<file path="config.mk">
export PLATFORM = ihp-sg13g2
export DESIGN_NAME = conv_stream_feeder_flat
export DESIGN_NICKNAME = d
export VERILOG_FILES = /design/src/rtl/conv_stream_feeder_if.sv /design/src/rtl/conv_stream_feeder.sv /design/src/flat_wrapper.sv
export SDC_FILE = /design/constraint.sdc
export NUM_CORES = 1
export LEC_CHECK = 0
export BUFFER_PORTS_ARGS = -buffer_cell sg13g2_buf_4
export CAP_MARGIN = 20
export CORE_MARGIN = 17
export CORE_UTILIZATION = 59
export DETAILED_ROUTE_END_ITERATION = 6
export PLACE_DENSITY_LB_ADDON = 0.12
export SLEW_MARGIN = 15
export SYNTH_ARGS = -nofsm -noshare
export SYNTH_HDL_FRONTEND = slang
export SYNTH_SLANG_ARGS = --single-unit
</file>
<file path="constraint.sdc">
create_clock -name clk -period 1.7 [get_ports clk]
set_input_delay 0 -clock clk [delete_from_list [all_inputs] [get_ports clk]]
set_output_delay 0 -clock clk [all_outputs]
set_load 0.1 [all_outputs]
</file>
<file path="src/rtl/conv_stream_feeder_if.sv">
`default_nettype none
// ============================================================================
// Module   : conv_stream_feeder_if
// Brief    : Operand word stream from the feeder to the MAC controller.
// Revision : 1.0
// ============================================================================
interface conv_stream_feeder_if #(
    parameter int DATA_WIDTH = 16
);
    logic                  out_valid;
    logic                  out_ready;
    logic [DATA_WIDTH-1:0] out_data;
    logic                  out_is_weight;
    logic                  out_last;

    modport master (
        output out_valid,
        output out_data,
        output out_is_weight,
        output out_last,
        input  out_ready
    );

    modport slave (
        input  out_valid,
        input  out_data,
        input  out_is_weight,
        input  out_last,
        output out_ready
    );
endinterface
`default_nettype wire

</file>
<file path="src/rtl/conv_stream_feeder.sv">
`default_nettype none
// ============================================================================
// Module   : conv_stream_feeder
// Brief    : Walks the conv loop nest, reads operands, streams them out.
// Revision : 1.0
// ============================================================================
module conv_stream_feeder #(
    parameter int LOG2_OF_MEM_HEIGHT = 20,
    parameter int DATA_WIDTH         = 16,
    parameter int FEATURE_MAP_WIDTH  = 1024,
    parameter int FEATURE_MAP_HEIGHT = 1024,
    parameter int INPUT_NB_CHANNELS  = 64,
    parameter int OUTPUT_NB_CHANNELS = 64,
    parameter int WEIGHT_BASE        = 0,
    parameter int ACT_BASE           = 2**19
) (
    input  wire logic                          clk,
    input  wire logic                          rst_in,
    input  wire logic                          start,
    output logic                               busy,
    output logic                               done,
    output logic                               mem_re,
    output logic [LOG2_OF_MEM_HEIGHT-1:0]      mem_read_addr,
    input  wire logic [DATA_WIDTH-1:0]         mem_rdata,
    conv_stream_feeder_if.master               out_if
);

    localparam int c_aw  = LOG2_OF_MEM_HEIGHT;
    localparam int c_xw  = (FEATURE_MAP_WIDTH  > 1) ? $clog2(FEATURE_MAP_WIDTH)  : 1;
    localparam int c_yw  = (FEATURE_MAP_HEIGHT > 1) ? $clog2(FEATURE_MAP_HEIGHT) : 1;
    localparam int c_ciw = (INPUT_NB_CHANNELS  > 1) ? $clog2(INPUT_NB_CHANNELS)  : 1;
    localparam int c_cow = (OUTPUT_NB_CHANNELS > 1) ? $clog2(OUTPUT_NB_CHANNELS) : 1;

    localparam logic [c_xw-1:0]  c_x_max  = c_xw'(FEATURE_MAP_WIDTH - 1);
    localparam logic [c_yw-1:0]  c_y_max  = c_yw'(FEATURE_MAP_HEIGHT - 1);
    localparam logic [c_ciw-1:0] c_ci_max = c_ciw'(INPUT_NB_CHANNELS - 1);
    localparam logic [c_cow-1:0] c_co_max = c_cow'(OUTPUT_NB_CHANNELS - 1);

    typedef enum logic [1:0] {
        S_IDLE  = 2'd0,
        S_ISSUE = 2'd1,
        S_DRAIN = 2'd2,
        S_DONE  = 2'd3
    } state_t;

    state_t state_q, state_d;

    // Loop-nest position of the next word to be read; act_q selects the phase.
    logic             k_q,   k_d;
    logic             act_q, act_d;
    logic [c_xw-1:0]  x_q,   x_d;
    logic [c_yw-1:0]  y_q,   y_d;
    logic [c_cow-1:0] co_q,  co_d;
    logic [c_ciw-1:0] ci_q,  ci_d;

    logic             inflight_q;
    logic             infl_wt_q;
    logic             infl_last_q;

    logic [DATA_WIDTH-1:0] buf_data_q [0:1];
    logic                  buf_wt_q   [0:1];
    logic                  buf_last_q [0:1];
    logic                  head_q, head_d;
    logic [1:0]            cnt_q,  cnt_d;

    logic            w_valid;
    logic            w_pop;
    logic            w_tail;
    logic [2:0]      w_credit;
    logic            w_is_last;
    logic [c_aw-1:0] w_wt_addr;
    logic [c_aw-1:0] w_act_addr;

    // Arithmetic modulo 2**c_aw yields the same low bits as a full-width sum.
    assign w_wt_addr  = c_aw'(WEIGHT_BASE)
                      + ((c_aw'(ci_q) * c_aw'(OUTPUT_NB_CHANNELS) + c_aw'(co_q)) << 1)
                      + c_aw'(k_q);
    assign w_act_addr = c_aw'(ACT_BASE)
                      + ((((c_aw'(ci_q) * c_aw'(FEATURE_MAP_HEIGHT)) + c_aw'(y_q))
                          * c_aw'(FEATURE_MAP_WIDTH) + c_aw'(x_q)) << 1)
                      + c_aw'(k_q);

    assign w_is_last = act_q && k_q && (x_q == c_x_max) && (y_q == c_y_max)
                       && (co_q == c_co_max) && (ci_q == c_ci_max);

    assign w_valid  = (cnt_q != 2'd0);
    assign w_pop    = w_valid && out_if.out_ready;
    assign w_tail   = head_q ^ cnt_q[0];
    assign w_credit = {1'b0, cnt_q} + {2'b00, inflight_q};

    assign cnt_d  = cnt_q + {1'b0, inflight_q} - {1'b0, w_pop};
    assign head_d = w_pop ? ~head_q : head_q;

    always_comb begin
        state_d = state_q;
        k_d     = k_q;
        act_d   = act_q;
        x_d     = x_q;
        y_d     = y_q;
        co_d    = co_q;
        ci_d    = ci_q;
        mem_re  = 1'b0;
        case (state_q)
            S_IDLE: begin
                if (start) begin
                    state_d = S_ISSUE;
                    k_d     = 1'b0;
                    act_d   = 1'b0;
                    x_d     = '0;
                    y_d     = '0;
                    co_d    = '0;
                    ci_d    = '0;
                end
            end
            S_ISSUE: begin
                mem_re = (w_credit < 3'd2) || ((w_credit == 3'd2) && w_pop);
                if (mem_re) begin
                    if (w_is_last) begin
                        state_d = S_DRAIN;
                    end
                    if (!k_q) begin
                        k_d = 1'b1;
                    end else begin
                        k_d = 1'b0;
                        if (!act_q) begin
                            act_d = 1'b1;
                        end else if (x_q != c_x_max) begin
                            x_d = x_q + 1'b1;
                        end else begin
                            x_d = '0;
                            if (y_q != c_y_max) begin
                                y_d = y_q + 1'b1;
                            end else begin
                                y_d   = '0;
                                act_d = 1'b0;
                                if (co_q != c_co_max) begin
                                    co_d = co_q + 1'b1;
                                end else begin
                                    co_d = '0;
                                    ci_d = (ci_q == c_ci_max) ? '0 : ci_q + 1'b1;
                                end
                            end
                        end
                    end
                end
            end
            S_DRAIN: begin
                if ((cnt_q == 2'd0) && !inflight_q) begin
                    state_d = S_DONE;
                end
            end
            S_DONE: begin
                state_d = S_IDLE;
            end
            default: begin
                state_d = S_IDLE;
            end
        endcase
    end

    always_ff @(posedge clk) begin
        if (rst_in) begin
            state_q     <= S_IDLE;
            k_q         <= 1'b0;
            act_q       <= 1'b0;
            x_q         <= '0;
            y_q         <= '0;
            co_q        <= '0;
            ci_q        <= '0;
            inflight_q  <= 1'b0;
            infl_wt_q   <= 1'b0;
            infl_last_q <= 1'b0;
            head_q      <= 1'b0;
            cnt_q       <= 2'd0;
            for (int i = 0; i < 2; i++) begin
                buf_data_q[i] <= '0;
                buf_wt_q[i]   <= 1'b0;
                buf_last_q[i] <= 1'b0;
            end
        end else begin
            state_q     <= state_d;
            k_q         <= k_d;
            act_q       <= act_d;
            x_q         <= x_d;
            y_q         <= y_d;
            co_q        <= co_d;
            ci_q        <= ci_d;
            inflight_q  <= mem_re;
            infl_wt_q   <= ~act_q;
            infl_last_q <= w_is_last;
            head_q      <= head_d;
            cnt_q       <= cnt_d;
            if (inflight_q) begin
                buf_data_q[w_tail] <= mem_rdata;
                buf_wt_q[w_tail]   <= infl_wt_q;
                buf_last_q[w_tail] <= infl_last_q;
            end
        end
    end

    assign busy          = (state_q == S_ISSUE) || (state_q == S_DRAIN);
    assign done          = (state_q == S_DONE);
    assign mem_read_addr = mem_re ? (act_q ? w_act_addr : w_wt_addr) : '0;

    assign out_if.out_valid     = w_valid;
    assign out_if.out_data      = w_valid ? buf_data_q[head_q] : '0;
    assign out_if.out_is_weight = w_valid && buf_wt_q[head_q];
    assign out_if.out_last      = w_valid && buf_last_q[head_q];

endmodule
`default_nettype wire

</file>
<file path="src/flat_wrapper.sv">
// flat-port wrapper written by rule: the top's interface ports become plain ports
module conv_stream_feeder_flat 
#(
    parameter int LOG2_OF_MEM_HEIGHT = 20,
    parameter int DATA_WIDTH         = 16,
    parameter int FEATURE_MAP_WIDTH  = 1024,
    parameter int FEATURE_MAP_HEIGHT = 1024,
    parameter int INPUT_NB_CHANNELS  = 64,
    parameter int OUTPUT_NB_CHANNELS = 64,
    parameter int WEIGHT_BASE        = 0,
    parameter int ACT_BASE           = 2**19
)
  (clk, rst_in, start, busy, done, mem_re, mem_read_addr, mem_rdata, out_if_out_valid, out_if_out_data, out_if_out_is_weight, out_if_out_last, out_if_out_ready);
  conv_stream_feeder_if #(.DATA_WIDTH(DATA_WIDTH)) out_if_i ();
  input  wire logic clk;
  input  wire logic rst_in;
  input  wire logic start;
  output logic busy;
  output logic done;
  output logic mem_re;
  output logic [LOG2_OF_MEM_HEIGHT-1:0] mem_read_addr;
  input  wire logic [DATA_WIDTH-1:0] mem_rdata;
  output wire logic [$bits(out_if_i.out_valid)-1:0] out_if_out_valid;
  output wire logic [$bits(out_if_i.out_data)-1:0] out_if_out_data;
  output wire logic [$bits(out_if_i.out_is_weight)-1:0] out_if_out_is_weight;
  output wire logic [$bits(out_if_i.out_last)-1:0] out_if_out_last;
  input wire logic [$bits(out_if_i.out_ready)-1:0] out_if_out_ready;
  assign out_if_out_valid = out_if_i.out_valid;
  assign out_if_out_data = out_if_i.out_data;
  assign out_if_out_is_weight = out_if_i.out_is_weight;
  assign out_if_out_last = out_if_i.out_last;
  assign out_if_i.out_ready = out_if_out_ready;
  conv_stream_feeder #(.LOG2_OF_MEM_HEIGHT(LOG2_OF_MEM_HEIGHT), .DATA_WIDTH(DATA_WIDTH), .FEATURE_MAP_WIDTH(FEATURE_MAP_WIDTH), .FEATURE_MAP_HEIGHT(FEATURE_MAP_HEIGHT), .INPUT_NB_CHANNELS(INPUT_NB_CHANNELS), .OUTPUT_NB_CHANNELS(OUTPUT_NB_CHANNELS), .WEIGHT_BASE(WEIGHT_BASE), .ACT_BASE(ACT_BASE)) u_core (.clk(clk), .rst_in(rst_in), .start(start), .busy(busy), .done(done), .mem_re(mem_re), .mem_read_addr(mem_read_addr), .mem_rdata(mem_rdata), .out_if(out_if_i));
endmodule
</file>
<file path="ihp-sg13g2_excerpts/config.mk">
# Some lines of ihp-sg13g2/config.mk
# A value set with ?= is a default, which the design's own settings replace.
export DONT_USE_CELLS += \
sg13g2_lgcp_1 \
sg13g2_sighold \
sg13g2_slgcp_1 \
sg13g2_dfrbp_2
export IO_PLACER_V ?= Metal2
export IO_PLACER_H ?= Metal3
export CORE_MARGIN ?= 17.5
export PLACE_DENSITY ?= 0.65
export MIN_ROUTING_LAYER    ?= Metal2
export MAX_ROUTING_LAYER    ?= Metal5
</file>
<file path="ihp-sg13g2_excerpts/tech.lef">
# Some lines of ihp-sg13g2/lef/sg13g2_tech.lef
LAYER Metal2
  TYPE ROUTING ;
  DIRECTION VERTICAL ;
  PITCH 0.48 ;
  WIDTH 0.20 ;
END Metal2
LAYER Metal3
  TYPE ROUTING ;
  DIRECTION HORIZONTAL ;
  PITCH 0.42 ;
  WIDTH 0.20 ;
END Metal3
LAYER Metal4
  TYPE ROUTING ;
  DIRECTION VERTICAL ;
  PITCH 0.48 ;
  WIDTH 0.20 ;
END Metal4
LAYER Metal5
  TYPE ROUTING ;
  DIRECTION HORIZONTAL ;
  PITCH 0.42 ;
  WIDTH 0.20 ;
END Metal5
# Some lines of ihp-sg13g2/lef/sg13g2_stdcell.lef
SITE CoreSite
  CLASS CORE ;
  SIZE 0.48 BY 3.78 ;
END CoreSite
</file>
<file path="ihp-sg13g2_excerpts/setRC.tcl">
# Some lines of ihp-sg13g2/setRC.tcl
# kohm/um and pF/um, for estimates until the routed wires are extracted.
set_layer_rc -layer Metal2 -resistance 2.53519E-03 -capacitance 1.69121E-04
set_layer_rc -layer Metal3 -resistance 1.54329E-03 -capacitance 1.82832E-04
set_layer_rc -layer Metal4 -resistance 6.31424E-04 -capacitance 1.66454E-04
set_layer_rc -layer Metal5 -resistance 6.84051E-04 -capacitance 8.57431E-05
set_wire_rc -signal -resistance 2.07259E-03 -capacitance 1.73072E-04
set_wire_rc -clock -resistance 2.48603E-03 -capacitance 1.44812E-04
</file>
<file path="ihp-sg13g2_excerpts/cells.lib">
/* Excerpt of the cell library that the flow read, with its values unchanged. It holds, for a
   selection of cell families, the type with the most instances after synthesis of run 1. Some cells
   of the worst setup path after layout of run 1 are included. Some of that path's arcs have their
   delay table, with only the index points near the path's slews and loads. Where several tables fit
   an arc's edges, the slowest sets its delay; tables that set no delay on this path are left out.
   The other tables are samples, cut to their first index points. Other cells, attributes and tables
   are omitted. */
/* ihp-sg13g2/lib/sg13g2_stdcell_typ_1p20V_25C.lib */
library (sg13g2_stdcell_typ_1p20V_25C) {
  delay_model : table_lookup;
  capacitive_load_unit (1,pf);
  leakage_power_unit : "1pW";
  time_unit : "1ns";
  voltage_unit : "1V";
  nom_temperature : 25;
  nom_voltage : 1.2;
  operating_conditions (sg13g2_stdcell_typ_1p20V_25C) {
    process : 1;
    temperature : 25;
    voltage : 1.2;
  }
  power_lut_template (POWER_7x7ds1) {
    variable_1 : input_transition_time;
    variable_2 : total_output_net_capacitance;
  }
  lu_table_template (TIMING_DELAY_7x7ds1) {
    variable_1 : input_net_transition;
    variable_2 : total_output_net_capacitance;
  }
  power_lut_template (passive_POWER_7x1ds1) {
    variable_1 : input_transition_time;
  }
  cell (sg13g2_a21o_2) {
    area : 14.5152;
    pin (X) {
      direction : "output";
      function : "((A1*A2)+B1)";
      max_capacitance : 0.6;
      timing () {
        related_pin : "A2";
        timing_sense : positive_unate;
        timing_type : combinational;
        when : "!B1";
        cell_rise (TIMING_DELAY_7x7ds1) {
          index_1 ("0.0966, 0.174");
          index_2 ("0.001, 0.0468");
          values ( \
            "0.124156, 0.202096", \
            "0.149722, 0.229063" \
          );
        }
      }
    }
    pin (A1) {
      direction : "input";
      capacitance : 0.00289873;
    }
    pin (A2) {
      direction : "input";
      capacitance : 0.00289238;
    }
    pin (B1) {
      direction : "input";
      capacitance : 0.00274853;
    }
  }
  cell (sg13g2_a21oi_1) {
    area : 9.072;
    cell_leakage_power : 114.477;
    pin (Y) {
      direction : "output";
      function : "!((A1*A2)+B1)";
      max_capacitance : 0.3;
    }
    pin (A1) {
      direction : "input";
      capacitance : 0.00301392;
    }
    pin (A2) {
      direction : "input";
      capacitance : 0.00304949;
    }
    pin (B1) {
      direction : "input";
      capacitance : 0.00287829;
    }
  }
  cell (sg13g2_buf_1) {
    area : 7.2576;
    cell_leakage_power : 110.317;
    pin (X) {
      direction : "output";
      function : "A";
      max_capacitance : 0.3;
    }
    pin (A) {
      direction : "input";
      capacitance : 0.00226339;
    }
  }
  cell (sg13g2_buf_2) {
    area : 9.072;
    pin (X) {
      direction : "output";
      function : "A";
      max_capacitance : 0.6;
      timing () {
        related_pin : "A";
        timing_sense : positive_unate;
        timing_type : combinational;
        cell_fall (TIMING_DELAY_7x7ds1) {
          index_1 ("0.0186, 0.0966, 0.174");
          index_2 ("0.001, 0.0468");
          values ( \
            "0.0610477, 0.122568", \
            "0.0973287, 0.160149", \
            "0.121182, 0.185907" \
          );
        }
      }
    }
    pin (A) {
      direction : "input";
      capacitance : 0.00261926;
    }
  }
  cell (sg13g2_dfrbpq_1) {
    area : 48.9888;
    cell_leakage_power : 510.516;
    pin (Q) {
      direction : "output";
      function : "IQ";
      max_capacitance : 0.3;
      timing () {
        related_pin : "CLK";
        timing_sense : non_unate;
        timing_type : rising_edge;
        cell_fall (TIMING_DELAY_7x7ds1) {
          index_1 ("0.0186, 0.0966, 0.174");
          index_2 ("0.0234, 0.039");
          values ( \
            "0.209118, 0.243731", \
            "0.246853, 0.281603", \
            "0.272107, 0.306819" \
          );
        }
      }
    }
    pin (CLK) {
      direction : "input";
      capacitance : 0.00276968;
      internal_power () {
        rise_power (passive_POWER_7x1ds1) {
          index_1 ("0.0186, 0.0966");
          values ( \
            "0.0110468, 0.0106605" \
          );
        }
      }
    }
    pin (D) {
      direction : "input";
      capacitance : 0.00141962;
    }
    pin (RESET_B) {
      direction : "input";
      capacitance : 0.00508666;
    }
    ff (IQ,IQN) {
      clear : "RESET_B'";
      clocked_on : "CLK";
      next_state : "D";
    }
  }
  cell (sg13g2_mux2_1) {
    area : 18.144;
    cell_leakage_power : 246.339;
    pin (X) {
      direction : "output";
      function : "(!S*A0)+(S*A1)";
      max_capacitance : 0.3;
      internal_power () {
        related_pin : "S";
        rise_power (POWER_7x7ds1) {
          index_1 ("0.0186, 0.0966");
          index_2 ("0.001, 0.0234, 0.039");
          values ( \
            "0.00907677, 0.00945737, 0.00948487", \
            "0.00898543, 0.00934673, 0.00940513" \
          );
        }
      }
    }
    pin (A0) {
      direction : "input";
      capacitance : 0.00278055;
    }
    pin (A1) {
      direction : "input";
      capacitance : 0.00288461;
    }
    pin (S) {
      direction : "input";
      capacitance : 0.00505031;
    }
  }
  cell (sg13g2_nand2_1) {
    area : 7.2576;
    pin (Y) {
      direction : "output";
      function : "!(A*B)";
      max_capacitance : 0.3;
      timing () {
        related_pin : "B";
        timing_sense : negative_unate;
        timing_type : combinational;
        cell_fall (TIMING_DELAY_7x7ds1) {
          index_1 ("0.0966, 0.174, 0.3294");
          index_2 ("0.001, 0.0234");
          values ( \
            "0.0596944, 0.16506", \
            "0.0739712, 0.196359", \
            "0.0923331, 0.247586" \
          );
        }
      }
    }
    pin (A) {
      direction : "input";
      capacitance : 0.00288593;
    }
    pin (B) {
      direction : "input";
      capacitance : 0.00297812;
    }
  }
  cell (sg13g2_nor2_1) {
    area : 7.2576;
    cell_leakage_power : 82.9235;
    pin (Y) {
      direction : "output";
      function : "!(A+B)";
      max_capacitance : 0.3;
    }
    pin (A) {
      direction : "input";
      capacitance : 0.00304068;
    }
    pin (B) {
      direction : "input";
      capacitance : 0.00291906;
    }
  }
  cell (sg13g2_o21ai_1) {
    area : 9.072;
    pin (Y) {
      direction : "output";
      function : "!((A1+A2)*B1)";
      max_capacitance : 0.3;
      timing () {
        related_pin : "A2";
        timing_sense : negative_unate;
        timing_type : combinational;
        cell_rise (TIMING_DELAY_7x7ds1) {
          index_1 ("0.0186, 0.0966, 0.174");
          index_2 ("0.001, 0.0234");
          values ( \
            "0.0584838, 0.216364", \
            "0.0878974, 0.251992", \
            "0.108542, 0.286795" \
          );
        }
      }
    }
    pin (A1) {
      direction : "input";
      capacitance : 0.00337155;
    }
    pin (A2) {
      direction : "input";
      capacitance : 0.0033406;
    }
    pin (B1) {
      direction : "input";
      capacitance : 0.00320963;
    }
  }
}
</file>
# Use of the excerpt's cells after synthesis of run 1
synth_cells_by_type:
  columns: ["cell_type", "n", "total_area_um2"]
  rows:
  - ["dfrbpq_1", 79, 3870.1]
  - ["nor2_1", 55, 399.2]
  - ["a21oi_1", 52, 471.7]
  - ["mux2_1", 51, 925.3]
  - ["buf_1", 38, 275.8]
  - ["nand2_1", 36, 261.3]
  - ["o21ai_1", 8, 72.6]
  - ["buf_2", 4, 36.3]
  - ["types not in the excerpt (24)", 207, 2060.7]
  - ["total", 530, 8373.0]

# Slew, load and delay along the final worst setup path of run 1
# Loads are pin plus wire capacitance. Wire resistance can move a delay away from a plain table lookup.
layout_launch:
  kind: "register -> output"
  launch_clock_arrival_ns: 0.3275
layout_path_arcs:
  columns: ["cell_type", "pins", "edges", "wire_delay_in_ns", "input_slew_ns", "load_pF", "cell_delay_ns"]
  rows:
  - ["dfrbpq_1", "CLK to Q", "rise to fall", 0.0000, 0.0329, 0.0278, 0.2256]
  - ["o21ai_1", "A2 to Y", "fall to rise", 0.0004, 0.0910, 0.0082, 0.1381]
  - ["a21o_2", "A2 to X", "rise to rise", 0.0001, 0.1193, 0.0411, 0.1995]
  - ["nand2_1", "B to Y", "rise to fall", 0.0012, 0.0986, 0.0101, 0.1032]
  - ["buf_2", "A to X", "fall to fall", 0.0001, 0.0768, 0.0453, 0.1476]
  - ["buf_1", "A to X", "fall to fall", 0.0014, 0.0827, 0.0323, 0.1558]
  - ["nor2_1", "A to Y", "fall to rise", 0.0001, 0.1057, 0.0054, 0.0946]
  - ["buf_4", "A to X", "rise to rise", 0.0001, 0.0688, 0.1030, 0.1798]
layout_capture:
  arrival_time_ns: 1.5764
  required_ns: 1.7000
  setup_slack_ns: 0.1236

==> results_dict.tcl, run 1 <==
set metrics [dict create \
    start_util_pct 60.3 \
    wl_metal2_mm 8.97 \
    dieArea_sq_mm 0.0234 \
    core-area_sq_mm 0.0139 \
    grt_pass1_wl_mm 26.4 \
    wl_per_cell_um 22.9 \
    crit_type "reg2out" \
    fin_crit_sh_pct 92.7 \
    io_pins 62 \
    ir_drop_v 0.00906 \
    die_h_um 153 \
    max-cap-violations 0 \
    outcome "finished with violations" \
    timing.final.max_slew_violations 0 \
    grt_start_max_net_pins 17 \
    dr_wl_metal3_mm 6.29 \
    numPortBuffers 61 \
    num_rows 31 \
    n_fill_cell 607 \
    wirelength_mm 16.2 \
    hpwl_mm 12.1 \
    antenna_cells 0 \
    slew_headroom_pct 85.0 \
    final_cell_area_sq_mm 0.0105 \
    finClkSkew_ps 4.30 \
    failed_checks "fanout limit" \
    gp_congestion 0.530 \
    seq_area_frac_synth_pct 46.2 \
    crit_arrival_ps 1580 \
    grt_overflow 0 \
    worst-path-max-fanout 8 \
    cp.required_ps 1700 \
    cts.clk_slew.worst_paths_ps 30 \
    synth_top_cell_by_area "dfrbpq_1" \
    via_per_inst 5.86 \
    synth.area.top_cells "dfrbpq_1 46%, mux2_1 11%, a21oi_1 5.6%" \
    antenna_found_initial 0 \
    detail-route-antenna-nets 0 \
    synthCells 530 \
    cts_setup_buffers 0 \
    drtIter0Drc 229 \
    tritoncts "done" \
    fmax_mhz 634 \
    setup_viol 0 \
    syn_area_sq_mm 0.00837 \
    synth_flop_cell "dfrbpq_1" \
    placed_cells 672 \
    avgSynthCellArea_sq_um 15.8 \
    postPlaceCellArea_sq_mm 0.00979 \
    rsz0062_at_grt "no" \
    timing.final.crit_period_ps 1580 \
    cts_buffers 17 \
    nWellTaps 0 \
    powerDensity_mw_per_mm2 386 \
    tightestPinTransition_ps 377 \
    synth-seq-cells 79 \
    synth_top_area_share_pct 46.2 \
    drive_gt1_share_pct 13.3 \
    cp-start-kind "flip-flop" \
    htree_levels 4 \
    layoutNonFillerInstCount 708 \
    die_w_um 153 \
    hold_path.class "in2reg" \
    finalSetupTns_ps 0 \
    grtUsageTotal_pct 9.73 \
    clkSinkCount 79 \
    metal4_length_um 909 \
    drt-pass1-iter-count 5 \
    power_mw 4.06 \
    final_cell_mix "79 x dfrbpq_1, 79 x tiehi, 59 x buf_4, 53 x nor2_1, 52 x a21oi_1" \
    cts_root_buf "buf_4" \
    drv_fanout 1 \
    synthDistinctLibCells 32 \
    syn2layout_area_growth_pct 25.8 \
    grt_pass1_vias 4112 \
    cp-end-kind "primary output" \
    final_nets 729 \
    route.detailed.drc 0 \
    yosysWarningCount 1 \
    vias 4151 \
    leakage_nw 278 \
    clk_path_buf_depth 2 \
    insertion_delay_ps 330 \
    hold_viol_final 0 \
]
critical path, stage by stage (launching register included):
cell and delay, ps:
dfrbpq_1 230, o21ai_1 140, a21o_2 200, nand2_1 100, buf_2 150, buf_1 160, nor2_1 90, buf_4 180
per-layer routing:
metal / up-vias / track usage, % / part of all wire [%]
Metal1: 2131 / - / -
Metal2: 1851 / 27.4 / 55
Metal3: 162 / 13.0 / 39
Metal5: - / 0 / 0.23
Metal4: 7 / 0.410 / 5.6
report_power, final:
| group | switching (mW) | internal (mW) |
|---|---|---|
| combinational | 0.171 | 0.125 |
| clock | 0.476 | 0.710 |
| sequential | 0.0191 | 2.56 |
| total | 0.665 | 3.40 |
final cells by class:
type                    instances  area (sq um)  share of cell area [%]
clock buffers                  17           392                    3.72
clock inverters                 1          5.44                  0.0517
tie cells                      79           573                    5.44
inverters                      21           114                    1.09
repair buffers                129          1590                    15.1
multi-input cells             382          3990                    37.9
flip-flops and latches         79          3870                    36.7
repair_timing:
item,4_1_cts,5_1_grt
hold buffers,19,0
hold endpoints to repair,39,0
endpoints found under the setup margin,8,10
resized for setup,2,7
cells by family after synthesis:
| kind of cell | count (synthesis) | share of synthesized area [%] |
|---|---|---|
| other | 1 | 0.0867 |
| DFF | 79 | 46.2 |
| xor gates and xnor gates | 5 | 0.867 |
| muxes | 51 | 11.1 |
| and+or+nand+nor | 249 | 26.6 |
| AOI/OAI and AO/OA | 77 | 8.90 |
| buffers and inverters | 68 | 6.28 |
cells in the mapped netlist, types with 2 or more instances:
| cell | instances |
|---|---|
| dfrbpq_1 | 79 |
| a21oi_1 | 52 |
| xor2_1 | 3 |
| nand2_1 | 36 |
| nor2b_1 | 42 |
| inv_1 | 21 |
| or2_1 | 4 |
| buf_2 | 4 |
| nand4_1 | 10 |
| buf_8 | 3 |
| mux2_1 | 51 |
| nor4_1 | 7 |
| or4_1 | 6 |
| buf_4 | 2 |
| a21oi_2 | 4 |
| and3_1 | 4 |
| nor3_1 | 11 |
| and4_1 | 6 |
| and2_1 | 25 |
| a22oi_1 | 12 |
| nor2_1 | 55 |
| xnor2_1 | 2 |
| nand2b_1 | 23 |
| o21ai_1 | 8 |
| buf_1 | 38 |
| nand3_1 | 16 |
stage by stage:
step	setup slack (ps)	utilization [%]	hold slack [ps]
detailed placement	138	70.4	200
global route	1.41	75.8	218
finish	124	75.8	246
CTS	41.2	75.6	227
floorplan	-53.5	-	131
global placement	208	70.4	198
worst paths after layout:
check / startpoint / endpoint / slack (ps) / depth (start not counted)
setup / recovery: u_core.inflight_q / mem_read_addr[3] / 120 / 7
hold / removal: mem_rdata[15] / u_core.buf_data_q[0][15] / 250 / 3
setup reg to reg: u_core.y_q[1] / u_core.ci_q[2] / 130 / 7
hold reg to reg: u_core.x_q[9] / u_core.x_q[9] / 290 / 2
state kept, by name, summed over array words and instances, names as in the netlist, 2 cells and up, named ones only:
signal             count
u_core.y_q            10
u_core.co_q            6
u_core.x_q            10
u_core.state_q         2
u_core.buf_data_q     32
u_core.buf_wt_q        2
u_core.buf_last_q      2
u_core.ci_q            6
u_core.cnt_q           2
Power figures use the tool's default switching activity.
==> inputs of run 2 (changes only) <==
==> constraint.sdc (replaced) <==
create_clock -name clk -period 1.8 [get_ports clk]
set_input_delay 0 -clock clk [delete_from_list [all_inputs] [get_ports clk]]
set_output_delay 0 -clock clk [all_outputs]
set_load 0.1 [all_outputs]
==> results_dict.tcl, run 2 (synthesized netlist as in run 1, its figures left out) <==
set metrics [dict create \
    max-cap-violations 0 \
    cts_buffers 17 \
    core-area_sq_mm 0.0139 \
    top_register "u_core.buf_data_q" \
    hold_path.class "in2reg" \
    grt_pass1_vias 4222 \
    tightestPinTransition_ps 333 \
    antenna_found_initial 0 \
    cp-start-kind "flip-flop" \
    num_rows 31 \
    fmax_mhz 579 \
    drtIter0Drc 274 \
    final_cell_mix "79 x dfrbpq_1, 79 x tiehi, 59 x buf_4, 54 x nor2_1, 52 x a21oi_1" \
    grt_overflow 0 \
    drt-pass1-iter-count 4 \
    powerDensity_mw_per_mm2 363 \
    gp_congestion 0.539 \
    timing.final.crit_period_ps 1730 \
    n_fill_cell 596 \
    power_mw 3.85 \
    largest_reg_flops 32 \
    finClkSkew_ps 5.70 \
    detail-route-antenna-nets 0 \
    hpwl_mm 12.1 \
    min-delay-start "mem_rdata[2]" \
    cp-end-kind "flip-flop" \
    setup_viol 0 \
    clkSinkCount 79 \
    ir_drop_v 0.00714 \
    die_w_um 153 \
    numPortBuffers 61 \
    drv_fanout 1 \
    worst-path-max-fanout 8 \
    grtUsageTotal_pct 9.95 \
    drive_gt1_share_pct 13.3 \
    outcome "finished with violations" \
    rr_startpoint "u_core.x_q[0]" \
    tritoncts "done" \
    worstHoldEndpoint "u_core.buf_data_q[0][2]" \
    leakage_nw 275 \
    cts.clk_slew.worst_paths_ps 30 \
    reg2reg_to "u_core.state_q[0]" \
    die_h_um 153 \
    finalSetupTns_ps 0 \
    reg2regPathDepth 7 \
    r2r_slack_ps 70 \
    grt_start_max_net_pins 17 \
    dieArea_sq_mm 0.0234 \
    start_util_pct 60.3 \
    htree_levels 4 \
    final-seq-area_sq_mm 0.00387 \
    via_per_inst 5.85 \
    antenna_cells 0 \
    grt_pass1_wl_mm 26.9 \
    io_pins 62 \
    fin_crit_sh_pct 95.9 \
    crit_type "reg2reg" \
    nWellTaps 0 \
    min_path_cells 3 \
    timing.final.max_slew_violations 0 \
    multi_input_area_sq_mm 0.00399 \
    cts_root_buf "buf_4" \
    final_nets 735 \
    cp.required_ps 2020 \
    vias 4180 \
    failed_checks "fanout limit" \
    wirelength_mm 16.5 \
    hold_viol_final 0 \
    clk_path_buf_depth 2 \
    insertion_delay_ps 340 \
    slew_headroom_pct 86.7 \
    route.detailed.drc 0 \
    wl_per_cell_um 23.1 \
    crit_arrival_ps 1950 \
    rsz0062_at_grt "no" \
    reg.largest.list "u_core.buf_data_q: 32 flops, u_core.x_q: 10 flops, u_core.y_q: 10 flops" \
    syn2layout_area_growth_pct 26.7 \
]
[run 2: changes by cell type in the layout (fill, tap and decap cells not counted), sizes merged]
cell / previous run / this run
buf: 127 / 130
dlygate4sd3: 19 / 22
[run 2: how the worst max path moves through the flow]
stage	start	endpoint	slack [ps]	cells after the start
2_1_floorplan	u_core.cnt_q[0]	mem_read_addr[13]	50	7
4_1_cts	u_core.x_q[1]	u_core.state_q[0]	50	7
6_report	u_core.x_q[0]	u_core.state_q[0]	70	7
5_1_grt	u_core.x_q[0]	u_core.state_q[0]	10	7
3_3_place_gp	u_core.state_q[0]	mem_read_addr[2]	220	8
3_5_place_dp	u_core.state_q[0]	mem_read_addr[5]	190	8
[run 2: area by class of cell]
class | count | share of cell area [%]
repair buffers | 135 | 15.7
clock inverters | 1 | 0.0513
multi-input cells | 382 | 37.6
flip-flops and latches | 79 | 36.5
tie cells | 79 | 5.41
clock buffers | 17 | 3.69
inverters | 21 | 1.08
[run 2: where the power goes]
| part | total, mW | switching [mW] | internal [mW] |
|---|---|---|---|
| Clock | 1.13 | 0.460 | 0.671 |
| Sequential | 2.44 | 0.0173 | 2.42 |
| Combinational | 0.284 | 0.164 | 0.121 |
| Total | 3.85 | 0.641 | 3.21 |
[run 2: metrics by stage]
step	cells	utilization (%)	instance area, sq um	hold WS (ps)	setup WS (ps)
floorplan	608	-	8940	131	46.5
global placement	668	70.2	9750	198	219
detailed placement	668	70.2	9750	201	190
CTS	710	75.8	10500	226	46.2
global route	714	76.3	10600	205	12.7
finish	714	76.3	10600	242	73.0
[run 2: worst max-delay path, cell delays in order (launching register included)]
cell and delay (ps):
dfrbpq_1 230, nand4_1 240, nor4_2 200, buf_2 160, nand4_1 200, nor3_1 130
nor4_1 70, dlygate4sd3_1 400
[run 2: repair_timing]
action,in CTS,in global routing
setup buffers,2,4
hold buffers,22,0
pin swaps,0,3
endpoints found under the hold margin,38,0
resized for setup,2,8
setup endpoints to repair,16,14
gates cloned,0,0
[run 2: metal layers]
layer	track usage, %	wire (um)	up-vias
Metal1	-	-	2139
Metal4	0.625	1030	0
Metal2	27.4	9040	1870
Metal5	0	0	-
Metal3	13.6	6450	171
